`src/rtl/sram_bist_march.sv`:
```
// March C- BIST engine testing NUM_BANKS single-port SRAM banks in parallel with a sticky per-bank fail vector.
// Optional first-failure diagnostic capture is enabled by defining BIST_DIAG_EN.
module sram_bist_march #(
    parameter int NUM_BANKS = 8,
    parameter int ADDR_W    = 13,
    parameter int DATA_W    = 8
) (
    input  logic                          hclk,
    input  logic                          hreset,
    input  logic                          bist_en,
    output logic                          bist_busy,
    output logic                          bist_done,
    output logic [NUM_BANKS-1:0]          bist_fail,
    output logic                          sram_cen,
    output logic                          sram_wen,
    output logic [ADDR_W-1:0]             sram_addr,
    output logic [NUM_BANKS*DATA_W-1:0]   sram_wdata,
    input  logic [NUM_BANKS*DATA_W-1:0]   sram_rdata
`ifdef BIST_DIAG_EN
    ,
    output logic                                               diag_valid,
    output logic [((NUM_BANKS > 1) ? $clog2(NUM_BANKS) : 1)-1:0] diag_bank,
    output logic [ADDR_W-1:0]                                  diag_addr,
    output logic [2:0]                                         diag_elem
`endif
);

    typedef enum logic [3:0] {IDLE, E0, E1, E2, E3, E4, E5, DRAIN, DONE} state_t;

    localparam logic [ADDR_W:0] LAST = {1'b0, {ADDR_W{1'b1}}};

    state_t                 r_state;
    state_t                 w_next;
    logic                   r_enD;
    logic [ADDR_W:0]        r_cnt;
    logic                   r_phase;
    logic                   r_done;
    logic [NUM_BANKS-1:0]   r_fail;
    logic                   r_rvalid;
    logic                   r_expBit;
    logic                   w_start;
    logic                   w_inMarch;
    logic                   w_isRead;
    logic                   w_step;
    logic                   w_last;
    logic                   w_down;
    logic                   w_rbit;
    logic                   w_wbit;
    logic [2:0]             w_elem;
    logic [NUM_BANKS-1:0]   w_mism;

    assign w_start   = bist_en && !r_enD && (r_state == IDLE);
    assign w_last    = (r_cnt == LAST);
    assign bist_done = r_done;
    assign bist_fail = r_fail;

    always_ff @(posedge hclk or posedge hreset) begin
        if (hreset) r_state <= IDLE;
        else        r_state <= w_next;
    end

    always_comb begin
        w_next = r_state;
        case (r_state)
            IDLE:                   if (w_start) w_next = E0;
            E0, E1, E2, E3, E4, E5: begin
                if (!bist_en)              w_next = IDLE;
                else if (w_step && w_last) w_next = state_t'(r_state + 4'd1);
            end
            DRAIN:                  w_next = bist_en ? DONE : IDLE;
            DONE:                   if (!bist_en) w_next = IDLE;
            default:                w_next = IDLE;
        endcase
    end

    // E0/E5 issue one op per address; E1..E4 issue a read/write pair, phase selecting which.
    always_comb begin
        bist_busy  = 1'b0;
        sram_cen   = 1'b1;
        sram_wen   = 1'b1;
        sram_addr  = '0;
        sram_wdata = '0;
        w_inMarch  = (r_state >= E0) && (r_state <= E5);
        w_elem     = 3'(r_state - E0);
        w_down     = (r_state == E3) || (r_state == E4);
        w_rbit     = (r_state == E2) || (r_state == E4);
        w_wbit     = (r_state == E1) || (r_state == E3);
        w_isRead   = 1'b0;
        w_step     = 1'b0;
        if (w_inMarch) begin
            bist_busy = 1'b1;
            sram_cen  = 1'b0;
            sram_addr = w_down ? ~r_cnt[ADDR_W-1:0] : r_cnt[ADDR_W-1:0];
            w_isRead  = (r_state == E5) || ((r_state != E0) && !r_phase);
            w_step    = (r_state == E0) || (r_state == E5) || r_phase;
            sram_wen  = w_isRead;
            if (!w_isRead) sram_wdata = {(NUM_BANKS*DATA_W){w_wbit}};
        end else if (r_state == DRAIN) begin
            bist_busy = 1'b1;
        end
    end

    always_comb begin
        for (int b = 0; b < NUM_BANKS; b++)
            w_mism[b] = r_rvalid && (sram_rdata[b*DATA_W +: DATA_W] != {DATA_W{r_expBit}});
    end

    always_ff @(posedge hclk or posedge hreset) begin
        if (hreset) begin
            r_enD    <= 1'b0;
            r_cnt    <= '0;
            r_phase  <= 1'b0;
            r_done   <= 1'b0;
            r_fail   <= '0;
            r_rvalid <= 1'b0;
            r_expBit <= 1'b0;
        end else begin
            r_enD    <= bist_en;
            r_rvalid <= w_isRead;
            r_expBit <= w_rbit;
            if (w_inMarch) begin
                if (w_step) begin
                    r_phase <= 1'b0;
                    r_cnt   <= w_last ? '0 : r_cnt + 1'b1;
                end else begin
                    r_phase <= 1'b1;
                end
            end else begin
                r_cnt   <= '0;
                r_phase <= 1'b0;
            end
            if (w_start) begin
                r_done <= 1'b0;
                r_fail <= '0;
            end else begin
                r_fail <= r_fail | w_mism;
                if (r_state == DRAIN && bist_en) r_done <= 1'b1;
            end
        end
    end

`ifdef BIST_DIAG_EN
    localparam int BANK_W = (NUM_BANKS > 1) ? $clog2(NUM_BANKS) : 1;

    logic              r_diagValid;
    logic [BANK_W-1:0] r_diagBank;
    logic [ADDR_W-1:0] r_diagAddr;
    logic [2:0]        r_diagElem;
    logic [ADDR_W-1:0] r_raddr;
    logic [2:0]        r_relem;
    logic [BANK_W-1:0] w_lowBank;

    always_comb begin
        w_lowBank = '0;
        for (int b = NUM_BANKS - 1; b >= 0; b--)
            if (w_mism[b]) w_lowBank = BANK_W'(b);
    end

    // Address and element travel with the read so the capture names the failing op, not the current one.
    always_ff @(posedge hclk or posedge hreset) begin
        if (hreset) begin
            r_diagValid <= 1'b0;
            r_diagBank  <= '0;
            r_diagAddr  <= '0;
            r_diagElem  <= '0;
            r_raddr     <= '0;
            r_relem     <= '0;
        end else begin
            r_raddr <= sram_addr;
            r_relem <= w_elem;
            if (w_start) begin
                r_diagValid <= 1'b0;
                r_diagBank  <= '0;
                r_diagAddr  <= '0;
                r_diagElem  <= '0;
            end else if (!r_diagValid && (|w_mism)) begin
                r_diagValid <= 1'b1;
                r_diagBank  <= w_lowBank;
                r_diagAddr  <= r_raddr;
                r_diagElem  <= r_relem;
            end
        end
    end

    assign diag_valid = r_diagValid;
    assign diag_bank  = r_diagBank;
    assign diag_addr  = r_diagAddr;
    assign diag_elem  = r_diagElem;
`endif

endmodule
```
`config.mk`:
```
export PLATFORM = asap7
export DESIGN_NAME = sram_bist_march
export DESIGN_NICKNAME = d
export VERILOG_FILES = /design/src/rtl/sram_bist_march.sv
export SDC_FILE = /design/constraint.sdc
export NUM_CORES = 1
export LEC_CHECK = 0
export BUFFER_PORTS_ARGS = -buffer_cell BUFx2_ASAP7_75t_R
export CAP_MARGIN = 0
export CELL_PAD_IN_SITES_DETAIL_PLACEMENT = 0
export CELL_PAD_IN_SITES_GLOBAL_PLACEMENT = 2
export CORE_ASPECT_RATIO = 1.5
export CORE_MARGIN = 2
export CORE_UTILIZATION = 24
export CORNER = TC
export CTS_BUF_LIST = BUFx4_ASAP7_75t_R BUFx8_ASAP7_75t_R BUFx16f_ASAP7_75t_R
export DETAILED_ROUTE_END_ITERATION = 8
export PLACE_DENSITY_LB_ADDON = 0.12
export SLEW_MARGIN = 20
export SYNTH_ARGS = -nofsm -noshare
export SYNTH_HDL_FRONTEND = slang
export SYNTH_SLANG_ARGS = --single-unit
```
`constraint.sdc`:
```
# times in ps, capacitances in fF
create_clock -name hclk -period 335 [get_ports hclk]
set_input_delay 33.5 -clock hclk [delete_from_list [all_inputs] [get_ports hclk]]
set_output_delay 33.5 -clock hclk [all_outputs]
set_load 1 [all_outputs]
```
==> results.toml, run 1 <==
[critical_path]
worst-setup-path-type = "reg -> out"
cp_max_fo = 7
cpPeakStageDelay_ps = 69
worstPathCellList = "BUFx6f, BUFx6f, OR3x1, AND3x4, BUFx6f, AND2x4, BUFx2"
worst_path_max_delay_cell = "DFFASRHQNx1"
ff2ff_setup_slack_ps = 27
worstReg2RegStart = "r_state[0]"
critPathArrivalTime_ps = 300
critPathRequiredTime_ps = 302
cp-start-kind = "flop"
reg2reg_to = "r_cnt[3]"
path_buf_inv = 4
cp_top_family = "simple AND/OR/NAND/NOR gates"
worst_setup_path_end_kind = "primary output"
reg2reg_depth = 8
crit_top_cell = "BUFx6f"

[clock_network]
numCtsBuffers = 5
clkLatencyLatePin_ps = 55
cts_max_level = 2
tritoncts = "done"
clockBufferDepth = 2
clkTransAtPathRegs_ps = 20
root_buffer = "BUFx4"
cts_sinks = 31

[global_routing]
grt_pass1_wl_um = 1728
grt.overflow.total = 0
grt_pass1_vias = 3046
grtUsageTotal = 0.04984
grt_max_degree = 65

[routing]
drc = 0
drt_iter0_markers = 66
wl_per_cell_um = 2.115
viasPerCell = 5.625
antenna_left = 0
totalWireLength_um = 1229
vias = 3268
first_pass_iters = 3

[placed_design]
place_area_um2 = 49.59
portBuffers = 155
place_congestion = 0.5255
dp_cells = 558
place_hpwl_um = 948.6
dp_worst_setup_slack_ps = 38.47

[finish]
finalNonFillerCells = 581
utilization = 0.3567
final_layout_size_suffix_gt1_frac = 0.5544
fillCellCount = 828
final_nets = 536
finalInstanceArea_um2 = 54.75
diodes = 0
syn2layout_area_growth_pct = 45.71

[timing]
finalCritPeriodShare = 0.9947
period_minus_slack_ps = 333.2
tightest_slew_ps = 114.9
drv_slew = 0
finalClockSkew_ps = 3.372
setup_viol = 0
rsz0062_at_grt = "true"
fmax_mhz = 3001
setup_ws_ps = 1.778
hold_viol = 0
maxSlewHeadroom = 0.6409

[die]
ios = 156
initial_core_util = 0.2448
die_area_um2 = 274.7
die_h_um = 19.32
fp.dieW_um = 14.22
rows = 56
core_um2 = 153.5

[hold_path]
hp-start = "bist_en"
hold_end = "r_enD"
worstHoldPathCells = 2
holdCritPathClass = "in -> reg"

[yosys]
synthCells = 316
synthFlopType = "DFFASRHQNx1"
ys_warn_count = 1
syn_avg_cell_area_um2 = 0.1189
ys_seq_area_frac = 0.3128
ys_ff_latch = 31
postSynth.asyncResetShare = 1.000
syn_area_um2 = 37.57
yosysUniqueCellTypes = 30

[run]
cap_violations = 0

[pwr]
ir_drop_mv = 1.529
cellPowerDensity_nw_per_um2 = 6160
p_leak_nw = 58.30

[run_status]
status = "complete, no violations"
[cell usage in the layout, fill, tap and decap left out, drive strengths merged, types with 9 or more instances in the layout]
| master | n |
|---|---|
| BUF | 196 |
| INV | 33 |
| DFFASRHQN | 31 |
| TIEHI | 31 |
| OR3 | 26 |
| AND4 | 20 |
| AND2 | 20 |
| OR4 | 18 |
| AND3 | 17 |
| XNOR2 | 14 |
| AOI21 | 11 |
| OA211 | 9 |
| AO21 | 9 |
[per-layer routing]
metal | track usage | vias up | routed length [um]
M1 | - | 1292 | -
M2 | 0.1014 | 1707 | 461
M3 | 0.09200 | 203 | 552
M4 | 0.02509 | 66 | 119
M5 | 0.02739 | 0 | 96
M6 | 0 | 0 | 0
M7 | 0 | - | 0
[worst max-delay path by stage]
stage | from | end | slack, ps | cells past startpoint
2_1_floorplan | r_state[1] | sram_wdata[10] | 15 | 4
3_3_place_gp | r_cnt[10] | r_state[0] | 41 | 6
3_5_place_dp | r_cnt[10] | r_state[0] | 38 | 6
4_1_cts | r_state[2] | sram_addr[9] | 2 | 6
5_1_grt | r_state[2] | sram_wdata[53] | -6 | 5
6_report | r_state[1] | sram_addr[0] | 2 | 7
[final cells by class]
type                            instances  area, um^2  area share
Timing Repair Buffer                  190       16.48      0.3009
Tap cell                              112       3.266     0.05965
Multi-Input combinational cell        178       19.74      0.3606
Sequential cell                        31       11.75      0.2146
Clock inverter                          1     0.05832    0.001065
Inverter                               32       1.414     0.02583
Tie cell                               31       1.356     0.02477
Clock buffer                            6      0.6853     0.01252
[cell families after synthesis]
kind of cell / synth area share
XOR/XNOR: 0.07256
AND/OR/NAND/NOR: 0.3011
AO/OA/AOI/OAI: 0.1246
buffers and inverters: 0.1878
flip-flops: 0.3128
other: 0.001164
[power breakdown]
part	total (mW)	leakage, nW	switching [mW]	internal (mW)
logic	0.181	53.0	0.0900	0.0912
registers	0.0797	4.46	0.00630	0.0734
clock network	0.0763	0.887	0.0386	0.0377
[cells in the mapped netlist, drive strengths merged (8+ instances only)]
cell,number,share of area
AOI21,11,0.034
INV,32,0.037
AND3,17,0.040
OA211,9,0.028
XNOR2,14,0.060
AND4,20,0.055
OR4,18,0.049
AND2,20,0.047
OR3,26,0.061
AO21,9,0.021
OAI21,8,0.025
BUF,74,0.15
DFFASRHQN,31,0.31
[sequential cells by signal, indices dropped and copies added (netlist names)]
name	count
r_cnt	14
bist_fail	8
r_state	4
bist_done	1
r_enD	1
r_expBit	1
r_phase	1
r_rvalid	1
[per-stage QoR]
step | setup TNS [ps] | hold WS (ps) | total power, mW
floorplan | 0 | 23.12 | 0.1861
global placement | 0 | 48.98 | 0.2243
detailed placement | 0 | 49.04 | 0.2249
CTS | 0 | 3.740 | 0.3110
global route | -167.7 | 2.742 | 0.3529
finish | 0 | 5.158 | 0.3373
[timing repair]
action | in CTS | in global routing
setup endpoints to repair | 78 | 70
hold buffers | 1 | 0
gates cloned | 0 | 4
setup buffers | 7 | 4
resized for setup | 5 | 80
pin swaps | 0 | 11
endpoints found under the hold margin | 1 | 0
Power figures use the tool's default switching activity.
==> inputs of run 2 (changes only) <==
--- a/config.mk
+++ b/config.mk
@@ -16,6 +16,7 @@
 export CTS_BUF_LIST = BUFx4_ASAP7_75t_R BUFx8_ASAP7_75t_R BUFx16f_ASAP7_75t_R
 export DETAILED_ROUTE_END_ITERATION = 8
 export PLACE_DENSITY_LB_ADDON = 0.12
+export RECOVER_POWER = 25
 export SLEW_MARGIN = 20
 export SYNTH_ARGS = -nofsm -noshare
 export SYNTH_HDL_FRONTEND = slang
==> run 2 against run 1 <==
Clock power is essentially flat; global-route usage unchanged; sequential share of layout area is essentially flat; critical endpoint unchanged; largest cell class unchanged.
==> results.toml, run 2 (same netlist as run 1, synthesis figures left out) <==
[critical_path]
worst-setup-path-type = "reg -> out"
reg2reg_to = "r_cnt[3]"
critPathRequiredTime_ps = 302
cpPeakStageDelay_ps = 69
cp_max_fo = 7
worst_setup_path_end_kind = "primary output"
cp_top_family = "simple AND/OR/NAND/NOR gates"
critPathArrivalTime_ps = 300
crit_top_cell = "BUFx6f"
reg2reg_depth = 8
worstPathCellList = "BUFx6f, BUFx6f, OR3x1, AND3x4, BUFx6f, AND2x4, BUFx2"
worst_path_max_delay_cell = "DFFASRHQNx1"
worstReg2RegStart = "r_state[0]"
cp-start-kind = "flop"
ff2ff_setup_slack_ps = 27
path_buf_inv = 4

[placed_design]
portBuffers = 155
place_congestion = 0.5255
dp_cells = 558
place_hpwl_um = 948.6

[finish]
final_layout_size_suffix_gt1_frac = 0.5544
syn2layout_area_growth_pct = 45.67
diodes = 0
finalNonFillerCells = 581
final_cell_mix = "BUFx2 (120), BUFx3 (47), INVx1 (31), DFFASRHQNx1 (31), TIEHIx1 (31)"
utilization = 0.3566
layout_commonest_cell = "BUFx2"
fillCellCount = 829
top_register = "r_cnt"
final_nets = 536
largest_reg_flops = 14

[global_routing]
grtUsageTotal = 0.04984
grt.overflow.total = 0
grt_pass1_vias = 3046
grt_max_degree = 65
grt_pass1_wl_um = 1728

[timing]
tightest_slew_ps = 143.0
hold_viol = 0
setup_viol = 0
period_minus_slack_ps = 333.2
rsz0062_at_grt = "true"
fin_tns_setup_ps = 0
finalCritPeriodShare = 0.9947
hold_ws_ps = 5.158
drv_slew = 0
finalClockSkew_ps = 3.372
fmax_mhz = 3001
maxSlewHeadroom = 0.5530

[routing]
wl_per_cell_um = 2.115
drt_iter0_markers = 66
drc = 0
first_pass_iters = 3
antenna_left = 0
vias = 3268
viasPerCell = 5.625
totalWireLength_um = 1229

[die]
rows = 56
core_um2 = 153.5
die_h_um = 19.32
fp.dieW_um = 14.22
initial_core_util = 0.2448
die_area_um2 = 274.7
ios = 156

[run]
cap_violations = 0

[run_status]
status = "complete, no violations"

[clock_network]
clockBufferDepth = 2
root_buffer = "BUFx4"
cts_sinks = 31
clkTransAtPathRegs_ps = 20
numCtsBuffers = 5
tritoncts = "done"
clkLatencyLatePin_ps = 55
cts_max_level = 2

[hold_path]
hp-start = "bist_en"
hold_end = "r_enD"
worstHoldPathCells = 2
holdCritPathClass = "in -> reg"

[pwr]
ir_drop_mv = 1.529
cellPowerDensity_nw_per_um2 = 6160
power.total_mw = 0.3372
p_leak_nw = 58.27
## run 2: cell types whose count changed in the layout (fill, tap and decap cells not counted)
cell / change
BUFx2: +1
BUFx3: -1
## run 2: how the worst max path moves through the flow
stage / startpoint / to / cells past startpoint
after global routing: r_state[2] / sram_wdata[53] / 5
after CTS: r_state[2] / sram_addr[9] / 6
after global placement: r_cnt[10] / r_state[0] / 6
after detailed placement: r_cnt[10] / r_state[0] / 6
after floorplan: r_state[1] / sram_wdata[10] / 4
final: r_state[1] / sram_addr[0] / 7
## run 2: layer usage
metal	global-route usage	wire, um	part of all wire	vias to the layer above
M1	-	-	-	1292
M2	0.1014	461	0.38	1707
M3	0.09200	552	0.45	203
M4	0.02509	119	0.097	66
M5	0.02739	96	0.078	0
M6	0	0	0	0
M7	0	0	0	-
## run 2: repair_timing
action / 4_1_cts / 5_1_grt
gates resized for setup: 5 / 80
hold endpoints to repair: 1 / 0
setup buffers: 7 / 4
hold buffers: 1 / 0
setup endpoints to repair: 78 / 70
gates cloned: 0 / 4
pin swaps: 0 / 11
## run 2: metrics by stage
step	cell area, um^2	worst slack, ps
after floorplan	38.90	15.17
after global placement	49.59	41.18
after detailed placement	49.59	38.47
after CTS	51.26	1.877
after global routing	54.73	-6.433
final	54.73	1.778
## run 2: final cells by class
class	count	area, um^2	share of cell area
Multi-Input combinational cell	178	19.74	0.3607
Inverter	32	1.414	0.02584
Clock buffer	6	0.6853	0.01252
Clock inverter	1	0.05832	0.001066
Tap cell	112	3.266	0.05967
Sequential cell	31	11.75	0.2147
Tie cell	31	1.356	0.02477
Timing Repair Buffer	190	16.46	0.3007
## run 2: power breakdown
part / total [mW] / switching [mW] / internal (mW)
Combinational: 0.181 / 0.0900 / 0.0912
Clock: 0.0763 / 0.0386 / 0.0377
Sequential: 0.0797 / 0.00630 / 0.0734
## run 2: worst reg2reg max path, delay by kind of cell (launching register included)
kind	cells	stage delay, ps
AO/OA/AOI/OAI	2	63
flip-flops	1	75
buffers and inverters	3	68
AND/OR/NAND/NOR	3	99
